$ cat src/rtl/fetch_stage_pkg.sv
// Shared definitions for the instruction fetch stage: widths, reset
// address, PC step, FSM state encoding and the buffered entry layout.
package fetch_stage_pkg;

  localparam int          INSN_W           = 32;
  localparam logic [31:0] DEFAULT_RESET_PC = 32'h8002_0000;
  localparam logic [31:0] PC_INC           = 32'd4;

  // Fetch FSM encoding
  localparam logic [1:0] ST_IDLE  = 2'd0;
  localparam logic [1:0] ST_FETCH = 2'd1;
  localparam logic [1:0] ST_WAIT  = 2'd2;
  localparam logic [1:0] ST_DRAIN = 2'd3;

  // One buffered instruction together with the address it came from
  typedef struct packed {
    logic [INSN_W-1:0] pc;
    logic [INSN_W-1:0] insn;
  } fetch_entry_t;

  // Instructions are word aligned: drop the byte offset of a target address
  function automatic logic [INSN_W-1:0] align_pc(input logic [INSN_W-1:0] addr);
    return {addr[INSN_W-1:2], 2'b00};
  endfunction

endpackage

$ cat src/rtl/fetch_buffer.sv
// Small synchronous FIFO of {pc, insn} entries between the memory
// response path and the decode output register. Flush wins over push/pop.
module fetch_buffer
  import fetch_stage_pkg::*;
#(
  parameter int  DEPTH = 2,
  localparam int PTR_W = (DEPTH > 1) ? $clog2(DEPTH) : 1,
  localparam int CNT_W = $clog2(DEPTH) + 1
) (
  input  logic               clk,
  input  logic               rst_n,
  input  logic               push,
  input  fetch_entry_t       push_data,
  input  logic               pop,
  input  logic               flush,
  output fetch_entry_t       head,
  output logic               empty,
  output logic               full,
  output logic [CNT_W-1:0]   count
);

  fetch_entry_t     mem_q [DEPTH];
  logic [PTR_W-1:0] wr_ptr_q, wr_ptr_d;
  logic [PTR_W-1:0] rd_ptr_q, rd_ptr_d;
  logic [CNT_W-1:0] count_q, count_d;
  logic             do_pop;

  assign empty  = (count_q == '0);
  assign full   = (count_q == CNT_W'(DEPTH));
  assign count  = count_q;
  assign head   = mem_q[rd_ptr_q];
  assign do_pop = pop && !empty;

  // Pointer and occupancy update; DEPTH is a power of two so pointers wrap naturally
  always_comb begin
    wr_ptr_d = wr_ptr_q;
    rd_ptr_d = rd_ptr_q;
    count_d  = count_q;
    if (flush) begin
      wr_ptr_d = '0;
      rd_ptr_d = '0;
      count_d  = '0;
    end else begin
      if (push)   wr_ptr_d = wr_ptr_q + 1'b1;
      if (do_pop) rd_ptr_d = rd_ptr_q + 1'b1;
      case ({push, do_pop})
        2'b10:   count_d = count_q + 1'b1;
        2'b01:   count_d = count_q - 1'b1;
        default: count_d = count_q;
      endcase
    end
  end

  // Control state registers
  always_ff @(posedge clk or negedge rst_n) begin
    if (!rst_n) begin
      wr_ptr_q <= '0;
      rd_ptr_q <= '0;
      count_q  <= '0;
    end else begin
      wr_ptr_q <= wr_ptr_d;
      rd_ptr_q <= rd_ptr_d;
      count_q  <= count_d;
    end
  end

  // Entry storage; contents are don't-care until pushed, so no reset
  always_ff @(posedge clk) begin
    if (push && !flush) begin
      mem_q[wr_ptr_q] <= push_data;
    end
  end

`ifndef SYNTHESIS
  // The fetch stage reserves a slot before requesting, so this must never happen
  push_when_full_a: assert property (@(posedge clk) disable iff (!rst_n)
    !(push && full))
    else $error("fetch_buffer: push while full");
`endif

endmodule

$ cat src/rtl/fetch_stage.sv
// Instruction fetch stage: walks the fetch PC, issues one memory request
// at a time, buffers returned words with their PCs and presents one
// instruction per cycle to decode, honouring stall and redirect.
module fetch_stage
  import fetch_stage_pkg::*;
#(
  parameter logic [31:0] RESET_PC  = DEFAULT_RESET_PC,
  parameter int          BUF_DEPTH = 2
) (
  input  logic        clk,
  input  logic        rst_n,
  output logic        imem_req_valid,
  input  logic        imem_req_ready,
  output logic [31:0] imem_req_addr,
  input  logic        imem_rsp_valid,
  input  logic [31:0] imem_rsp_data,
  input  logic        stall,
  input  logic        redirect,
  input  logic [31:0] redirect_pc,
  output logic [31:0] insn,
  output logic [31:0] pc,
  output logic        valid_insn
);

  localparam int CNT_W = $clog2(BUF_DEPTH) + 1;

  logic [1:0]        state_q, state_d;
  logic [31:0]       fetch_pc_q, fetch_pc_d;
  logic [31:0]       req_pc_q, req_pc_d;
  logic [31:0]       insn_q, insn_d;
  logic [31:0]       pc_q, pc_d;
  logic              valid_q, valid_d;

  logic              buf_push, buf_pop, buf_flush;
  logic              buf_empty, buf_full;
  logic [CNT_W-1:0]  buf_count;
  fetch_entry_t      buf_head, buf_wdata;
  logic              has_room;
  logic              req_accept;

  // Requests are only made from FETCH, where nothing is outstanding, so
  // occupancy alone decides whether a returning word has a slot.
  assign has_room       = (buf_count < CNT_W'(BUF_DEPTH));
  assign imem_req_valid = (state_q == ST_FETCH) && has_room;
  assign imem_req_addr  = fetch_pc_q;
  assign req_accept     = imem_req_valid && imem_req_ready;

  assign buf_wdata.pc   = req_pc_q;
  assign buf_wdata.insn = imem_rsp_data;

  assign insn       = insn_q;
  assign pc         = pc_q;
  assign valid_insn = valid_q;

  fetch_buffer #(
    .DEPTH (BUF_DEPTH)
  ) u_buf (
    .clk       (clk),
    .rst_n     (rst_n),
    .push      (buf_push),
    .push_data (buf_wdata),
    .pop       (buf_pop),
    .flush     (buf_flush),
    .head      (buf_head),
    .empty     (buf_empty),
    .full      (buf_full),
    .count     (buf_count)
  );

  // Fetch FSM: request/response sequencing, with redirect overriding everything
  always_comb begin
    state_d    = state_q;
    fetch_pc_d = fetch_pc_q;
    req_pc_d   = req_pc_q;
    buf_push   = 1'b0;
    buf_flush  = 1'b0;

    case (state_q)
      ST_IDLE: state_d = ST_FETCH;
      ST_FETCH: begin
        if (req_accept) begin
          req_pc_d   = fetch_pc_q;
          fetch_pc_d = fetch_pc_q + PC_INC;
          state_d    = ST_WAIT;
        end
      end
      ST_WAIT: begin
        if (imem_rsp_valid) begin
          buf_push = 1'b1;
          state_d  = ST_FETCH;
        end
      end
      ST_DRAIN: begin
        // The word for the abandoned path is dropped on the floor
        if (imem_rsp_valid) state_d = ST_FETCH;
      end
      default: state_d = ST_IDLE;
    endcase

    if (redirect) begin
      buf_flush  = 1'b1;
      buf_push   = 1'b0;
      fetch_pc_d = align_pc(redirect_pc);
      case (state_q)
        // A request accepted this cycle belongs to the old path: drain it
        ST_FETCH: state_d = req_accept ? ST_DRAIN : ST_FETCH;
        // Still waiting on an old-path word unless it lands right now
        ST_WAIT,
        ST_DRAIN: state_d = imem_rsp_valid ? ST_FETCH : ST_DRAIN;
        default:  state_d = ST_FETCH;
      endcase
    end
  end

  // Decode-facing output register: load from buffer head unless stalled
  always_comb begin
    insn_d  = insn_q;
    pc_d    = pc_q;
    valid_d = valid_q;
    buf_pop = 1'b0;
    if (redirect) begin
      valid_d = 1'b0;
    end else if (!stall) begin
      if (!buf_empty) begin
        insn_d  = buf_head.insn;
        pc_d    = buf_head.pc;
        valid_d = 1'b1;
        buf_pop = 1'b1;
      end else begin
        valid_d = 1'b0;
      end
    end
  end

  // FSM and PC state
  always_ff @(posedge clk or negedge rst_n) begin
    if (!rst_n) begin
      state_q    <= ST_IDLE;
      fetch_pc_q <= RESET_PC;
      req_pc_q   <= '0;
    end else begin
      state_q    <= state_d;
      fetch_pc_q <= fetch_pc_d;
      req_pc_q   <= req_pc_d;
    end
  end

  // Output register state
  always_ff @(posedge clk or negedge rst_n) begin
    if (!rst_n) begin
      insn_q  <= '0;
      pc_q    <= '0;
      valid_q <= 1'b0;
    end else begin
      insn_q  <= insn_d;
      pc_q    <= pc_d;
      valid_q <= valid_d;
    end
  end

`ifndef SYNTHESIS
  // A request with no free slot would overflow the buffer when it returns
  req_when_full_a: assert property (@(posedge clk) disable iff (!rst_n)
    !(imem_req_valid && buf_full))
    else $error("fetch_stage: request issued with full buffer");
`endif

endmodule

$ cat config.mk
export PLATFORM = ihp-sg13g2
export DESIGN_NAME = fetch_stage
export DESIGN_NICKNAME = d
export VERILOG_FILES = /design/src/rtl/fetch_stage_pkg.sv /design/src/rtl/fetch_buffer.sv /design/src/rtl/fetch_stage.sv
export SDC_FILE = /design/constraint.sdc
export NUM_CORES = 1
export LEC_CHECK = 0
export BUFFER_PORTS_ARGS = -buffer_cell sg13g2_buf_2
export CAP_MARGIN = 0
export CORE_ASPECT_RATIO = 0.9
export CORE_MARGIN = 20
export CORE_UTILIZATION = 50
export DETAILED_ROUTE_END_ITERATION = 10
export HOLD_SLACK_MARGIN = 0.08
export PLACE_DENSITY = 0.82
export SYNTH_ARGS = -nofsm -noshare
export SYNTH_HDL_FRONTEND = slang
export SYNTH_SLANG_ARGS = --single-unit
$ cat constraint.sdc
create_clock -name clk -period 1.6 [get_ports clk]
set_input_delay 0.24 -clock clk [delete_from_list [all_inputs] [get_ports clk]]
set_output_delay 0.24 -clock clk [all_outputs]
set_load 0.03 [all_outputs]
$ cat ihp-sg13g2_excerpts/config.mk
# From ihp-sg13g2/config.mk (excerpt)
# A value set with ?= is a default, which the design's own settings replace.
export DONT_USE_CELLS += \
sg13g2_lgcp_1 \
sg13g2_sighold \
sg13g2_slgcp_1 \
sg13g2_dfrbp_2
export MIN_ROUTING_LAYER    ?= Metal2
export MAX_ROUTING_LAYER    ?= Metal5
$ cat ihp-sg13g2_excerpts/tech.lef
# From ihp-sg13g2/lef/sg13g2_tech.lef (excerpt)
LAYER Metal1
  TYPE ROUTING ;
  DIRECTION HORIZONTAL ;
  PITCH 0.42 ;
  WIDTH 0.16 ;
END Metal1
LAYER Metal2
  TYPE ROUTING ;
  DIRECTION VERTICAL ;
  PITCH 0.48 ;
  WIDTH 0.20 ;
END Metal2
LAYER Metal3
  TYPE ROUTING ;
  DIRECTION HORIZONTAL ;
  PITCH 0.42 ;
  WIDTH 0.20 ;
END Metal3
LAYER Metal4
  TYPE ROUTING ;
  DIRECTION VERTICAL ;
  PITCH 0.48 ;
  WIDTH 0.20 ;
END Metal4
LAYER Metal5
  TYPE ROUTING ;
  DIRECTION HORIZONTAL ;
  PITCH 0.42 ;
  WIDTH 0.20 ;
END Metal5
# From ihp-sg13g2/lef/sg13g2_stdcell.lef (excerpt)
SITE CoreSite
  CLASS CORE ;
  SIZE 0.48 BY 3.78 ;
END CoreSite
$ cat ihp-sg13g2_excerpts/setRC.tcl
# From ihp-sg13g2/setRC.tcl (excerpt)
# kohm/um and pF/um, for estimates until the routed wires are extracted.
set_layer_rc -layer Metal2 -resistance 2.53519E-03 -capacitance 1.69121E-04
set_layer_rc -layer Metal3 -resistance 1.54329E-03 -capacitance 1.82832E-04
set_layer_rc -layer Metal4 -resistance 6.31424E-04 -capacitance 1.66454E-04
set_layer_rc -layer Metal5 -resistance 6.84051E-04 -capacitance 8.57431E-05
set_wire_rc -signal -resistance 2.07259E-03 -capacitance 1.73072E-04
set_wire_rc -clock -resistance 2.48603E-03 -capacitance 1.44812E-04
$ cat ihp-sg13g2_excerpts/cells.lib
/* Excerpt of the cell library that the flow read, with its values unchanged. It holds, for a
   selection of cell families, the type with the most instances after synthesis (run 1). Some cells
   of the worst setup path after layout (run 1) are included. Delay tables are given for some arcs
   of that path, cut to the rows and columns near its slews and loads. Other cells, attributes and
   tables are omitted. */
/* ihp-sg13g2/lib/sg13g2_stdcell_typ_1p20V_25C.lib */
library (sg13g2_stdcell_typ_1p20V_25C) {
  delay_model : table_lookup;
  capacitive_load_unit (1,pf);
  leakage_power_unit : "1pW";
  time_unit : "1ns";
  voltage_unit : "1V";
  nom_temperature : 25;
  nom_voltage : 1.2;
  operating_conditions (sg13g2_stdcell_typ_1p20V_25C) {
    process : 1;
    temperature : 25;
    voltage : 1.2;
  }
  lu_table_template (TIMING_DELAY_7x7ds1) {
    variable_1 : input_net_transition;
    variable_2 : total_output_net_capacitance;
  }
  cell (sg13g2_a21oi_1) {
    area : 9.072;
    cell_leakage_power : 114.477;
    pin (Y) {
      direction : "output";
      function : "!((A1*A2)+B1)";
    }
    pin (A1) {
      direction : "input";
      capacitance : 0.00301392;
    }
    pin (A2) {
      direction : "input";
      capacitance : 0.00304949;
    }
    pin (B1) {
      direction : "input";
      capacitance : 0.00287829;
    }
  }
  cell (sg13g2_and3_1) {
    area : 12.7008;
    pin (X) {
      direction : "output";
      function : "(A*B*C)";
      timing () {
        related_pin : "C";
        timing_sense : positive_unate;
        timing_type : combinational;
        cell_rise (TIMING_DELAY_7x7ds1) {
          index_1 ("0.0186, 0.0966");
          index_2 ("0.001, 0.0234, 0.039");
          values ( \
            "0.102966, 0.178324, 0.22243", \
            "0.132, 0.208011, 0.252019" \
          );
        }
      }
    }
    pin (A) {
      direction : "input";
      capacitance : 0.00253572;
    }
    pin (B) {
      direction : "input";
      capacitance : 0.00251441;
    }
    pin (C) {
      direction : "input";
      capacitance : 0.00252248;
    }
  }
  cell (sg13g2_and4_1) {
    area : 14.5152;
    pin (X) {
      direction : "output";
      function : "(A*B*C*D)";
      timing () {
        related_pin : "D";
        timing_sense : positive_unate;
        timing_type : combinational;
        cell_rise (TIMING_DELAY_7x7ds1) {
          index_1 ("0.0966, 0.174, 0.3294");
          index_2 ("0.001, 0.0234, 0.039");
          values ( \
            "0.167619, 0.250848, 0.296248", \
            "0.188147, 0.272422, 0.317811", \
            "0.219707, 0.306693, 0.352879" \
          );
        }
      }
    }
    pin (A) {
      direction : "input";
      capacitance : 0.00236977;
    }
    pin (B) {
      direction : "input";
      capacitance : 0.00249579;
    }
    pin (C) {
      direction : "input";
      capacitance : 0.00249119;
    }
    pin (D) {
      direction : "input";
      capacitance : 0.00249915;
    }
  }
  cell (sg13g2_buf_4) {
    area : 14.5152;
    pin (X) {
      direction : "output";
      function : "A";
      timing () {
        related_pin : "A";
        timing_sense : positive_unate;
        timing_type : combinational;
        cell_fall (TIMING_DELAY_7x7ds1) {
          index_1 ("0.174, 0.3294");
          index_2 ("0.001, 0.0936");
          values ( \
            "0.124525, 0.191821", \
            "0.159644, 0.231784" \
          );
        }
      }
    }
    pin (A) {
      direction : "input";
      capacitance : 0.00370215;
    }
  }
  cell (sg13g2_dfrbpq_1) {
    area : 48.9888;
    cell_leakage_power : 510.516;
    pin (Q) {
      direction : "output";
      function : "IQ";
      timing () {
        related_pin : "CLK";
        timing_sense : non_unate;
        timing_type : rising_edge;
        cell_rise (TIMING_DELAY_7x7ds1) {
          index_1 ("0.0186, 0.0966");
          index_2 ("0.0234, 0.039, 0.0648");
          values ( \
            "0.221556, 0.264872, 0.336742", \
            "0.259702, 0.303134, 0.374646" \
          );
        }
      }
    }
    pin (CLK) {
      direction : "input";
      capacitance : 0.00276968;
    }
    pin (D) {
      direction : "input";
      capacitance : 0.00141962;
    }
    pin (RESET_B) {
      direction : "input";
      capacitance : 0.00508666;
    }
    ff (IQ,IQN) {
      clear : "RESET_B'";
      clocked_on : "CLK";
      next_state : "D";
    }
  }
  cell (sg13g2_mux2_1) {
    area : 18.144;
    cell_leakage_power : 246.339;
    pin (X) {
      direction : "output";
      function : "(!S*A0)+(S*A1)";
    }
    pin (A0) {
      direction : "input";
      capacitance : 0.00278055;
    }
    pin (A1) {
      direction : "input";
      capacitance : 0.00288461;
    }
    pin (S) {
      direction : "input";
      capacitance : 0.00505031;
    }
  }
  cell (sg13g2_nand2_1) {
    area : 7.2576;
    cell_leakage_power : 81.2456;
    pin (Y) {
      direction : "output";
      function : "!(A*B)";
    }
    pin (A) {
      direction : "input";
      capacitance : 0.00288593;
    }
    pin (B) {
      direction : "input";
      capacitance : 0.00297812;
    }
  }
  cell (sg13g2_nand4_1) {
    area : 10.8864;
    pin (Y) {
      direction : "output";
      function : "!(A*B*C*D)";
      timing () {
        related_pin : "D";
        timing_sense : negative_unate;
        timing_type : combinational;
        cell_fall (TIMING_DELAY_7x7ds1) {
          index_1 ("0.0186, 0.0966, 0.174");
          index_2 ("0.0234, 0.039");
          values ( \
            "0.26089, 0.383439", \
            "0.289985, 0.412895", \
            "0.313436, 0.436884" \
          );
        }
      }
    }
    pin (A) {
      direction : "input";
      capacitance : 0.00287103;
    }
    pin (B) {
      direction : "input";
      capacitance : 0.00301034;
    }
    pin (C) {
      direction : "input";
      capacitance : 0.00302907;
    }
    pin (D) {
      direction : "input";
      capacitance : 0.00299934;
    }
  }
  cell (sg13g2_nor2_1) {
    area : 7.2576;
    cell_leakage_power : 82.9235;
    pin (Y) {
      direction : "output";
      function : "!(A+B)";
    }
    pin (A) {
      direction : "input";
      capacitance : 0.00304068;
    }
    pin (B) {
      direction : "input";
      capacitance : 0.00291906;
    }
  }
  cell (sg13g2_or4_1) {
    area : 14.5152;
    pin (X) {
      direction : "output";
      function : "(A+B+C+D)";
      timing () {
        related_pin : "D";
        timing_sense : positive_unate;
        timing_type : combinational;
        cell_fall (TIMING_DELAY_7x7ds1) {
          index_1 ("0.0186, 0.0966");
          index_2 ("0.001, 0.0234");
          values ( \
            "0.140717, 0.227439", \
            "0.166576, 0.253652" \
          );
        }
      }
    }
    pin (A) {
      direction : "input";
      capacitance : 0.00258785;
    }
    pin (B) {
      direction : "input";
      capacitance : 0.00249715;
    }
    pin (C) {
      direction : "input";
      capacitance : 0.00246439;
    }
    pin (D) {
      direction : "input";
      capacitance : 0.00238229;
    }
  }
}
# After elaboration in Yosys (flattened, before gate mapping)
# Memories as Yosys holds them, arrays and structs flattened. A register that Yosys moved wholly into a read port is not among the register bits.
# Index checks and enable logic that the tools add are counted.
[totals] in_bits=70 elab_cells=71 n_memories=1 ff_bits=71 ramBits=128
[classes] n_eq_ne=8 bitwise=3 add_sub_neg=5 reduce_logical=19 n_lt_le_gt_ge=1 mux=27
[memory_table] memory="u_buf.mem_q" words=2 width=64 rd=1 rd_ports_with_merged_regs=1 write_ports=1 line_no="fetch_buffer.sv:22" source="fetch_entry_t mem_q [DEPTH];"
[ops] op="2-to-1 mux 32 bit" count=3
[ops] op="adder 32 x 3 -> 32 bit (second input constant)" count=1
[ops] op="2-to-1 mux 1 bit" count=15
[ops] op="2-to-1 mux 2 bit" count=6
[ops] op="one-hot mux 2 bit (2 select lines)" count=2
[ops] op="nonzero test 2 bit" count=4
[ops] op="== test 2 bit (second input constant)" count=3
[ops] op="one-hot mux 2 bit (3 select lines)" count=1
[ops] op="AND reduction 2 bit" count=3
[ops] op="== test 2 x 1 -> 1 bit (second input constant)" count=2
[ops] op="logical AND 1 bit" count=4
[ops] op="logical NOT 2 bit" count=2
[ops] op="logical NOT 1 bit" count=3
[ops] op="inequality test 3 x 1 -> 1 bit (second input constant)" count=1
[ops] op="inequality test 3 bit (second input constant)" count=1
[ops] op="inverter 1 bit" count=3
[ops] op="AND reduction 3 bit" count=1
[ops] op="nonzero test 3 bit" count=1
[ops] op="adder 1 bit (second input constant)" count=2
[ops] op="adder 2 x 1 -> 2 bit (second input constant)" count=1
[ops] op="< comparator 2 bit (second input constant)" count=1
[ops] op="inequality test 2 x 1 -> 1 bit (second input constant)" count=1
[ops] op="OR reduction 2 bit" count=1
[ops] op="subtractor 2 x 1 -> 2 bit (second input constant)" count=1

# Depth between registers and ports, before layout
# Gate-level depths: netlist (run 1).
[logic_depth] depth_word=8 ltp_mapped=8 mapped_depth_nobuf=5

# Modules after synthesis
# From an unflattened synthesis (run 1), not the netlist that was laid out.
[unflattened] hier_cells=789 hier_area_um2=20631.5
[modules_own_cells] module="fetch_buffer" cells_each=365 instances=1 area_per_inst_um2=10813.8
[modules_own_cells] module="fetch_stage" cells_each=424 instances=1 area_per_inst_um2=9817.7

# Worst setup path after synthesis (run 1)
# OpenSTA, ideal clock, no wires.
[synth_path] path_type="register -> register" start="register fetch_pc_q[15], in the netlist imem_req_addr[15]" end="register fetch_pc_q[28], in the netlist imem_req_addr[28]" arrival_time_ns=1.111 synth_period_minus_slack_ns=1.230 setup_ns=0.119 path_slack_ns=0.370 required_time_ns=1.481 path_stages_with_launch=9 cell_sequence="dfrbpq_1 -> and3_1 -> buf_2 -> and3_1 -> nand4_1 -> buf_4 -> buf_16 -> or4_1 -> nand3_1"
[synth_between] elab_chain_cells=4
[synth_lines] element="from (decl)" line_no="fetch_stage.sv:28" source="logic [31:0] fetch_pc_q, fetch_pc_d;"
[synth_lines] element="from (signal assigned)" line_no="fetch_stage.sv:143" source="fetch_pc_q <= fetch_pc_d;"
[synth_lines] element="adder 32 x 3 -> 32 bit" line_no="fetch_stage.sv:83" source="fetch_pc_d = fetch_pc_q + PC_INC;"
[synth_lines] element="2-to-1 mux 32 bit" line_no="fetch_stage.sv:81" source="if (req_accept) begin"
[synth_lines] element="2-to-1 mux 32 bit" line_no="fetch_stage.sv:78" source="case (state_q)"
[synth_lines] element="2-to-1 mux 32 bit" line_no="fetch_stage.sv:100" source="if (redirect) begin"
# No other way between the ends. The select of a mux whose other input is x is not followed.
# A chain may end at the register's enable or synchronous reset.

# Final worst setup path (run 1)
[layout_path] start="register fetch_pc_q[11], in the netlist imem_req_addr[11]" end="register fetch_pc_q[28], in the netlist imem_req_addr[28]"
# The elaborated chain is that of the path after synthesis.

# Use of the excerpt's cells after synthesis (run 1)
[synth_cell_usage] cell="dfrbpq_1" count=253 total_area_um2=12394.2
[synth_cell_usage] cell="mux2_1" count=143 total_area_um2=2594.6
[synth_cell_usage] cell="a21oi_1" count=125 total_area_um2=1134.0
[synth_cell_usage] cell="nor2_1" count=73 total_area_um2=529.8
[synth_cell_usage] cell="nand2_1" count=53 total_area_um2=384.7
[synth_cell_usage] cell="or4_1" count=10 total_area_um2=145.2
[synth_cell_usage] cell="and3_1" count=3 total_area_um2=38.1
[synth_cell_usage] cell="nand4_1" count=3 total_area_um2=32.7
[synth_cell_usage] cell="and4_1" count=1 total_area_um2=14.5
[synth_cell_usage] cell="buf_4" count=1 total_area_um2=14.5
[synth_cell_usage] cell="types not in the excerpt (21)" count=272 total_area_um2=2792.4
[synth_cell_usage] cell="all cells" count=937 total_area_um2=20074.5

# Worst setup path after layout (run 1), arc by arc
# Loads are pin plus wire capacitance. Wire resistance can move a delay away from a plain table lookup.
[layout_launch] path_type="register -> register" launch_clk_at_ns=0.2845
[layout_path_arcs] cell="dfrbpq_1" pins="CLK -> Q" edges="rise -> rise" input_wire_delay_ns=0.0000 input_transition_ns=0.0232 load_pF=0.0248 arc_delay_ns=0.2276 out_arrival_ns=0.5121
[layout_path_arcs] cell="and4_1" pins="D -> X" edges="rise -> rise" input_wire_delay_ns=0.0003 input_transition_ns=0.1066 load_pF=0.0113 arc_delay_ns=0.2086 out_arrival_ns=0.7210
[layout_path_arcs] cell="and3_1" pins="C -> X" edges="rise -> rise" input_wire_delay_ns=0.0002 input_transition_ns=0.0691 load_pF=0.0117 arc_delay_ns=0.1579 out_arrival_ns=0.8791
[layout_path_arcs] cell="nand4_1" pins="D -> Y" edges="rise -> fall" input_wire_delay_ns=0.0001 input_transition_ns=0.0653 load_pF=0.0254 arc_delay_ns=0.2938 out_arrival_ns=1.1730
[layout_path_arcs] cell="buf_4" pins="A -> X" edges="fall -> fall" input_wire_delay_ns=0.0007 input_transition_ns=0.3011 load_pF=0.0301 arc_delay_ns=0.1755 out_arrival_ns=1.3492
[layout_path_arcs] cell="or4_1" pins="D -> X" edges="fall -> fall" input_wire_delay_ns=0.0002 input_transition_ns=0.0470 load_pF=0.0035 arc_delay_ns=0.1598 out_arrival_ns=1.5092
[layout_path_arcs] cell="nand3_1" pins="C -> Y" edges="fall -> rise" input_wire_delay_ns=0.0000 input_transition_ns=0.0432 load_pF=0.0042 arc_delay_ns=0.0507 out_arrival_ns=1.5599
[layout_path_end] arrival_time_ns=1.5600 required_time_ns=1.7677 path_slack_ns=0.2078

==> results of run 1 <==
final timing paths:
check,to,depth (start not counted)
max in group asynchronous,req_pc_q[11]$_DFFE_PN0P_,3
worst min-delay path,imem_req_addr[16]$_DFFE_PN0P_,3
min in group asynchronous,imem_req_addr[26]$_DFFE_PN0P_,1
worst min register to register,req_pc_q[5]$_DFFE_PN0P_,2
worst max-delay path,imem_req_addr[28]$_DFFE_PN0P_,6
worst max register to register,imem_req_addr[28]$_DFFE_PN0P_,6
state kept, by name, summed over array words and instances (netlist names):
register / flops
imem_req_addr: 30
insn: 32
pc: 30
req_pc_q: 30
state_q: 2
u_buf.count: 2
u_buf.mem_q: 124
u_buf.rd_ptr_q: 1
u_buf.wr_ptr_q: 1
valid_insn: 1
report_power, final:
group          total [mW]  internal [mW]  switching (mW)
sequential           11.5           10.9           0.648
clock                5.09           3.36            1.73
combinational        3.32           1.43            1.88
total                19.9           15.7            4.26
cell families (layout without fill, tap and decap cells):
| kind of cell | after synthesis | in the layout |
|---|---|---|
| buf+inv | 86 | 349 |
| flops | 253 | 253 |
| xor+xnor | 24 | 24 |
| compound gates | 170 | 170 |
| mux | 143 | 143 |
| other cells | 2 | 128 |
| simple gates | 259 | 259 |
worst max-delay path: stages (launching register included):
cell and delay [ns]:
dfrbpq_1 0.23, and4_1 0.21, and3_1 0.16, nand4_1 0.29, buf_4 0.18, or4_1 0.16
nand3_1 0.05
synth_stat cells, drive strengths merged (3+ instances only):
cell type,count,area (um2)
dfrbpq,253,12400
nand4,3,32.7
nand2b,7,74.4
nor3,10,134
nor4,10,207
o21ai,44,399
buf,71,720
nor2b,70,635
mux2,143,2590
nand3,15,136
nor2,73,530
xnor2,22,319
or4,10,145
nand2,53,385
inv,15,81.6
a21oi,125,1130
and3,3,38.1
stage by stage:
| stage | hold WS (ns) | setup slack (ns) | instance area (um2) |
|---|---|---|---|
| 2_1_floorplan | 0.268 | 0.370 | 21000 |
| 3_5_place_dp | 0.293 | 0.173 | 22700 |
| 6_report | 0.119 | 0.208 | 24400 |
| 4_1_cts | 0.0801 | 0.192 | 24400 |
| 3_3_place_gp | 0.285 | 0.207 | 22700 |
| 5_1_grt | 0.0846 | 0.0930 | 24400 |
final cells by class:
cell class | count | area, um2 | share of cell area, %
inverters | 15 | 81.6 | 0.334
clock buffers | 42 | 1690 | 6.90
multi-input cells | 596 | 6860 | 28.1
repair buffers | 292 | 2490 | 10.2
tie cells | 128 | 929 | 3.80
flip-flops and latches | 253 | 12400 | 50.7
placed cells by master (no fill, tap or decap):
cell / n
and3_1: 3
buf_1: 109
nand3b_1: 2
nor4_1: 1
nand2_1: 53
nor2_1: 73
or4_1: 10
nand2b_2: 2
buf_2: 178
nor3_2: 6
buf_4: 1
nor4_2: 9
nand2b_1: 5
o21ai_1: 44
and4_1: 1
tiehi: 124
tielo: 4
nor3_1: 4
a21o_1: 1
mux2_1: 143
or2_1: 2
nand4_1: 3
a21oi_1: 125
nor2b_1: 70
xnor2_1: 22
nand3_1: 15
buf_16: 32
xor2_1: 2
dfrbpq_1: 253
dlygate4sd3_1: 3
buf_8: 11
inv_1: 15
per-layer routing:
metal | track usage, % | routed length (um) | vias to the layer above
Metal1 | - | - | 4071
Metal2 | 19.8 | 18900 | 3315
Metal3 | 13.8 | 16400 | 94
Metal4 | 0 | 473 | 4
Metal5 | 0 | 62 | -
==> flow_summary_export.csv, run 1 <==
group,metric,value,unit
cts,ctsHoldBuffers,3,
detailed_routing,drtPass1Iterations,4,
logic_synthesis,yosysWarnings,1,
logic_synthesis,syn_avg_cell_area,21.4,um2
setup_path,arrival,1.56,ns
cts,cts_resized,0,
timing,grt_setup_unrepaired,"false",
logic_synthesis,synth_mux_area_share,12.9,%
detailed_routing,drt_iter0_markers,258,
timing,finalCritPeriodShare,87.0,%
setup_path,ff2ff_setup_slack,0.21,ns
logic_synthesis,ys.flop_type,"dfrbpq_1",
global_route,grt.total_usage,8.25,%
detailed_routing,wl,35900,um
job,cap_viol_max_count,0,
cells_and_area,fin_nets,1397,
global_route,grt_pass1_wl,55300,um
setup_path,timing.rr.start,"imem_req_addr[11]$_DFFE_PN0P_",
cts,cts_tree,"built",
timing,fanout_violations,0,
cts,htree_num_levels,3,
hold_path,hp-class,"input port to register",
global_route,antenna_found_initial,0,
logic_synthesis,yosysSeqAreaShare,61.7,%
timing,fmax,0.718,GHz
timing,clock_skew,0.00586,ns
setup_path,cp-start-kind,"register",
cells_and_area,num_antenna_cells,0,
timing,finalMaxSlewViolations,0,
power,power.density,816,nW/um2
logic_synthesis,synth_comb_area_leader,"multiplexers",
cells_and_area,final.fill_count,1833,
timing,tns,0,ns
power,p_leak,1090,nW
cts,path_clk_slew,0.02,ns
cts,clk_latency,0.29,ns
detailed_routing,drc,0,
cells_and_area,syn_to_final_growth,21.8,%
global_route,grt_overflow,0,
logic_synthesis,synthXorXnorAreaFrac,1.74,%
timing,hold_violations,0,
timing,period_needed,1.39,ns
cts,cts_root_buf,"buf_8",
die,dieArea,57800,um2
die,start_util,51.4,%
place,globalplace.congestion,0.559,
logic_synthesis,synthDistinctLibCells,31,
place,dp_hpwl,27800,um
die,die_h,230,um
cts,cts_sinks,253,
setup_path,critPathKind,"register to register",
run_status,status,"complete, no violations",
die,num_rows,49,
hold_path,min_from,"redirect_pc[16]",
global_route,grt_max_degree,9,
timing,worst_pin_slew,0.301,ns
logic_synthesis,syn-instance-count,937,
logic_synthesis,synthesis.area,20100,um2
power,p_total,19.9,mW
setup_path,path_max_fanout,7,
die,core_area,39000,um2
logic_synthesis,ys_ff_latch,253,
detailed_routing,wl_per_cell,27.0,um
logic_synthesis,synth_compound_area_share,7.70,%
timing,slew_headroom,88.0,%
cells_and_area,fin_cells,1326,
setup_path,endpoint_kind,"register",
global_route,grt_pass1_vias,7984,
timing,setup_viol,0,
logic_synthesis,synth-simple-area-share,11.8,%
cts,ctsLongestPathBuffers,3,
detailed_routing,vias,7484,
cts,cts_buffers,41,
die,num_io_pins,168,
setup_path,cp-startpoint,"imem_req_addr[11]$_DFFE_PN0P_",
detailed_routing,via_per_inst,5.64,
place,dp_cells,1281,
detailed_routing,ant_nets,0,
cells_and_area,final_util,62.6,%
power,ir_worst_vdd,7.72,mV
cells_and_area,drive_gt1_share,18.0,%
cts,cts_setup_buffers,0,
setup_path,cp.required,1.77,ns
die,die_width,251,um
place,portBuffers,161,
die,tapCellCount,0,
Power figures use the tool's default switching activity.
==> run 2: changes to the inputs <==
ABC_AREA = 0   (was default)
CORE_ASPECT_RATIO = 0.6   (was 0.9)
==> run 2 against run 1 <==
Sequential share of layout area grew 0.056 points. Routed wire length rose by 3.2%. Clock power increased by 0.8%. Hold slack gained 0.00099 ns.
==> flow_summary_export.csv, run 2 (synthesis gave the netlist of run 1 again) <==
group,metric,value,unit
cts,cts_resized,0,
timing,hold_violations,0,
cells_and_area,final_common_cell,"dfrbpq_1",
die,tapCellCount,0,
power,p_sw,4.31,mW
place,globalplace.congestion,0.525,
power,combPwrFrac,16.5,%
power,switching_share,21.5,%
timing,setup_viol,0,
die,start_util,51.4,%
setup_path,endpoint_kind,"register",
detailed_routing,wl_per_cell,28.2,um
power,p_clk_share,25.7,%
place,placed_area,22700,um2
die,num_rows,40,
setup_path,critPathKind,"register to register",
cells_and_area,fin_cells,1315,
detailed_routing,drtPass1Iterations,4,
cells_and_area,num_antenna_cells,0,
cells_and_area,register_area,12400,um2
cells_and_area,syn_to_final_growth,21.7,%
place,dp_cells,1273,
global_route,grt.total_usage,8.17,%
cts,clk_latency,0.28,ns
hold_path,hp-class,"input port to register",
cells_and_area,multiInputGateArea,6860,um2
timing,finalMaxSlewViolations,0,
detailed_routing,ant_nets,0,
cells_and_area,final.fill_count,1811,
place,dp_hpwl,28800,um
power,ir_worst_vdd,15.6,mV
setup_path,cp.required,1.76,ns
cts,cts_tree,"built",
global_route,grt_pass1_vias,8059,
cells_and_area,drive_gt1_share,18.6,%
die,dieArea,58300,um2
die,die_h,195,um
timing,finalCritPeriodShare,90.6,%
cts,cts_buffers,41,
cts,htree_num_levels,3,
power,p_leak,1090,nW
setup_path,cp-start-kind,"register",
die,num_io_pins,168,
detailed_routing,wl_metal4,167,um
setup_path,path_max_fanout,6,
timing,period_needed,1.45,ns
global_route,grt_overflow,0,
timing,hold_slack,0.120,ns
cells_and_area,layout_common_cells,"253 x dfrbpq_1, 178 x buf_2, 143 x mux2_1, 125 x a21oi_1, 124 x tiehi",
timing,slew_headroom,87.4,%
cells_and_area,final_util,62.5,%
detailed_routing,wl,37000,um
cells_and_area,design_area,24400,um2
cts,ctsLongestPathBuffers,3,
detailed_routing,wl_metal3,17100,um
global_route,antenna_found_initial,0,
timing,tns,0,ns
job,cap_viol_max_count,0,
cts,path_clk_slew,0.03,ns
place,portBuffers,161,
run_status,status,"complete, no violations",
power,power.density,818,nW/um2
detailed_routing,via_per_inst,5.64,
global_route,grt_max_degree,9,
power,p_int,15.7,mW
detailed_routing,drt-metal2-wl,19800,um
cells_and_area,largest_register_ff_count,124,
cts,ctsHoldBuffers,0,
timing,fmax,0.690,GHz
detailed_routing,drt_iter0_markers,305,
power,sequentialPowerShare,57.8,%
cts,cts_root_buf,"buf_8",
setup_path,arrival,1.61,ns
cts,cts_sinks,253,
cells_and_area,top_register,"u_buf.mem_q",
detailed_routing,drc,0,
cts,cts_setup_buffers,0,
cells_and_area,fin_nets,1386,
global_route,grt_pass1_wl,57000,um
timing,clock_skew,0.00625,ns
timing,fanout_violations,0,
die,core_area,39000,um2
detailed_routing,vias,7411,
timing,worst_pin_slew,0.317,ns
die,die_width,299,um
timing,grt_setup_unrepaired,"false",
[run 2: metal layers]
layer | vias to the layer above | global-route usage (%) | share of wire [%]
Metal5 | - | 0 | 0.0054
Metal2 | 3300 | 19.2 | 53
Metal3 | 60 | 14.0 | 46
Metal1 | 4049 | - | -
Metal4 | 2 | 0 | 0.45
[run 2: cell type report]
type | instances | share of cell area, %
multi-input cells | 596 | 28.1
repair buffers | 281 | 10.1
inverters | 15 | 0.334
flip-flops and latches | 253 | 50.8
tie cells | 128 | 3.80
clock buffers | 42 | 6.91
[run 2: worst max-delay path, cell delays in order, from the launching register on]
cell,delay [ns]
dfrbpq_1,0.25
nor2b_1,0.22
and3_1,0.18
nand4_1,0.15
buf_1,0.18
buf_1,0.14
or4_1,0.18
nand3_1,0.05
[run 2: per-stage QoR]
stage	power [mW]	setup slack, ns
5_1_grt	20.7	0.0537
2_1_floorplan	13.6	0.370
3_3_place_gp	14.8	0.189
4_1_cts	20.1	0.131
3_5_place_dp	14.9	0.146
6_report	20.0	0.150
[run 2: final timing paths]
check | from | endpoint | slack, ns | cells after the start
max in group asynchronous | rst_n | pc[9]$_DFFE_PN0P_ | 0.88 | 3
worst max register to register | imem_req_addr[18]$_DFFE_PN0P_ | imem_req_addr[28]$_DFFE_PN0P_ | 0.15 | 7
worst min-delay path | redirect_pc[19] | imem_req_addr[19]$_DFFE_PN0P_ | 0.12 | 3
worst max-delay path | imem_req_addr[18]$_DFFE_PN0P_ | imem_req_addr[28]$_DFFE_PN0P_ | 0.15 | 7
min in group asynchronous | rst_n | req_pc_q[30]$_DFFE_PN0P_ | 0.23 | 1
worst min register to register | insn[29]$_DFFE_PN0P_ | insn[29]$_DFFE_PN0P_ | 0.30 | 2
[run 2: power groups by stage]
stage	clock network (mW)	registers (mW)	logic (mW)
after global placement	0	11.6	3.25
after detailed placement	0	11.6	3.31
after floorplan	0	12.2	1.41
after CTS	5.18	11.6	3.35
after global routing	5.40	11.7	3.61
final	5.13	11.6	3.30
==> run 3: changes to the inputs <==
BUFFER_PORTS_ARGS = default   (was -buffer_cell sg13g2_buf_2)
DONT_BUFFER_PORTS = 1   (was default)
PLACE_DENSITY = 0.77   (was 0.82)
==> run 3 against run 2 <==
Fmax down 5.0%. Critical path depth unchanged. Final area down 1.4%. First-iteration DRC count down 20%. Critical path type unchanged.
==> flow_summary_export.csv, run 3 (synthesis gave the netlist of run 1 again) <==
group,metric,value,unit
cts,cts_root_buf,"buf_8",
global_route,grt.total_usage,8.21,%
timing,clock_skew,0.00868,ns
cells_and_area,layout_common_cells,"253 x dfrbpq_1, 143 x mux2_1, 125 x a21oi_1, 124 x tiehi, 94 x buf_1",
die,core_area,39000,um2
global_route,grt_use_metal4,0.0439,%
detailed_routing,via_per_inst,5.92,
global_route,grt_pass1_vias,7705,
timing,setup_viol,0,
die,tapCellCount,0,
cells_and_area,final.fill_count,1841,
place,portBuffers,0,
power,p_leak,1110,nW
detailed_routing,vias,7239,
setup_path,path_max_fanout,7,
place,globalplace.congestion,0.530,
die,num_rows,40,
global_route,use_metal3,14.2,%
cts,ctsLongestPathBuffers,3,
cells_and_area,fin_nets,1293,
setup_path,cp.required,1.77,ns
timing,setup_ws,0.0742,ns
timing,period_needed,1.53,ns
setup_path,critPathMaxStageDelay,0.41,ns
detailed_routing,drtPass1Iterations,4,
place,post-place-ws,0.203,ns
setup_path,arrival,1.70,ns
run_status,status,"complete, no violations",
setup_path,crit_buf_inv,2,
detailed_routing,drc,0,
die,num_io_pins,168,
cells_and_area,syn_to_final_growth,19.9,%
cells_and_area,top_register,"u_buf.mem_q",
cts,cts_tree,"built",
setup_path,critPathKind,"register to register",
setup_path,path_cells,"nand2b_2 > or4_1 > buf_4 > nor4_2 > xnor2_1 > o21ai_1 > dlygate4sd3_1",
cts,clk_latency,0.29,ns
timing,fanout_violations,0,
timing,grt_setup_unrepaired,"false",
cts,cts_sinks,253,
global_route,grt_overflow,0,
timing,finalCritPeriodShare,95.4,%
setup_path,cpLargestDelayFamily,"buffers and inverters",
cells_and_area,register_area,12400,um2
hold_path,hp-class,"input port to register",
power,power.density,810,nW/um2
timing,fmax,0.655,GHz
cts,htree_num_levels,3,
global_route,grt_max_degree,130,
detailed_routing,drt_iter0_markers,243,
place,dp_hpwl,26300,um
die,dieArea,58300,um2
timing,slew_headroom,88.1,%
setup_path,endpoint_kind,"register",
power,p_total,19.5,mW
setup_path,crit_path_top_delay_cell,"dlygate4sd3_1",
global_route,antenna_found_initial,0,
die,start_util,51.4,%
timing,worst_pin_slew,0.299,ns
cells_and_area,multiInputGateArea,6870,um2
detailed_routing,wl_per_cell,30.6,um
cells_and_area,drive_gt1_share,6.46,%
cells_and_area,largest_register_ff_count,124,
power,ir_worst_vdd,13.3,mV
global_route,busiest_layer,"Metal2",
job,cap_viol_max_count,0,
timing,hold_violations,0,
timing,finalMaxSlewViolations,0,
cells_and_area,final_common_cell,"dfrbpq_1",
setup_path,cp-start-kind,"register",
detailed_routing,ant_nets,0,
detailed_routing,wl,37400,um
die,die_h,195,um
global_route,grt.metal2_usage,19.0,%
cts,cts_buffers,41,
die,die_width,299,um
timing,tns,0,ns
global_route,grt_pass1_wl,56200,um
cts,path_clk_slew,0.03,ns
cells_and_area,num_antenna_cells,0,
## run 3: metrics by stage
step	util, %	area [um2]	std cells	hold slack (ns)
after CTS	61.5	24000	1218	0.0818
after global routing	61.7	24100	1222	0.0797
after floorplan	-	21000	1063	0.268
after detailed placement	54.1	21100	1101	0.293
after global placement	54.1	21100	1101	0.291
final	61.7	24100	1222	0.0634
## run 3: per-layer routing
metal | share of wire, % | wire length [um]
Metal5 | 0.024 | 9
Metal4 | 1.5 | 564
Metal3 | 47 | 17600
Metal2 | 51 | 19300
## run 3: path summary, 6_finish.rpt
kind | start | endpoint | slack (ns) | cells after the start
worst min-delay path | redirect | imem_req_addr[3]$_DFFE_PN0P_ | 0.06 | 1
worst max-delay path | state_q[1]$_DFFE_PN0P_ | imem_req_addr[13]$_DFFE_PN0P_ | 0.07 | 7
worst max register to register | state_q[1]$_DFFE_PN0P_ | imem_req_addr[13]$_DFFE_PN0P_ | 0.07 | 7
worst min register to register | req_pc_q[21]$_DFFE_PN0P_ | req_pc_q[21]$_DFFE_PN0P_ | 0.30 | 2
min in group asynchronous | rst_n | pc[25]$_DFFE_PN0P_ | 0.07 | 0
max in group asynchronous | rst_n | pc[15]$_DFFE_PN0P_ | 1.37 | 0
## run 3: where the power goes
part           internal (mW)  switching, mW
Sequential              10.9           1.53
Clock                   3.36           1.79
Combinational           1.07          0.860
Total                   15.3           4.18
## run 3: layout make-up
cell class / count / area share [%]
sequential: 253 / 51.5
inverter: 15 / 0.339
clock buffer: 42 / 7.01
multi-input combinational: 596 / 28.5
tie: 128 / 3.86
timing repair buffer: 188 / 8.80
## run 3: what timing repair did
action / in CTS / in global routing
endpoints found under the hold margin: 97 / 0
hold buffers: 75 / 0
gates resized for setup: 0 / 7
setup buffers: 0 / 1
setup endpoints to repair: 0 / 4
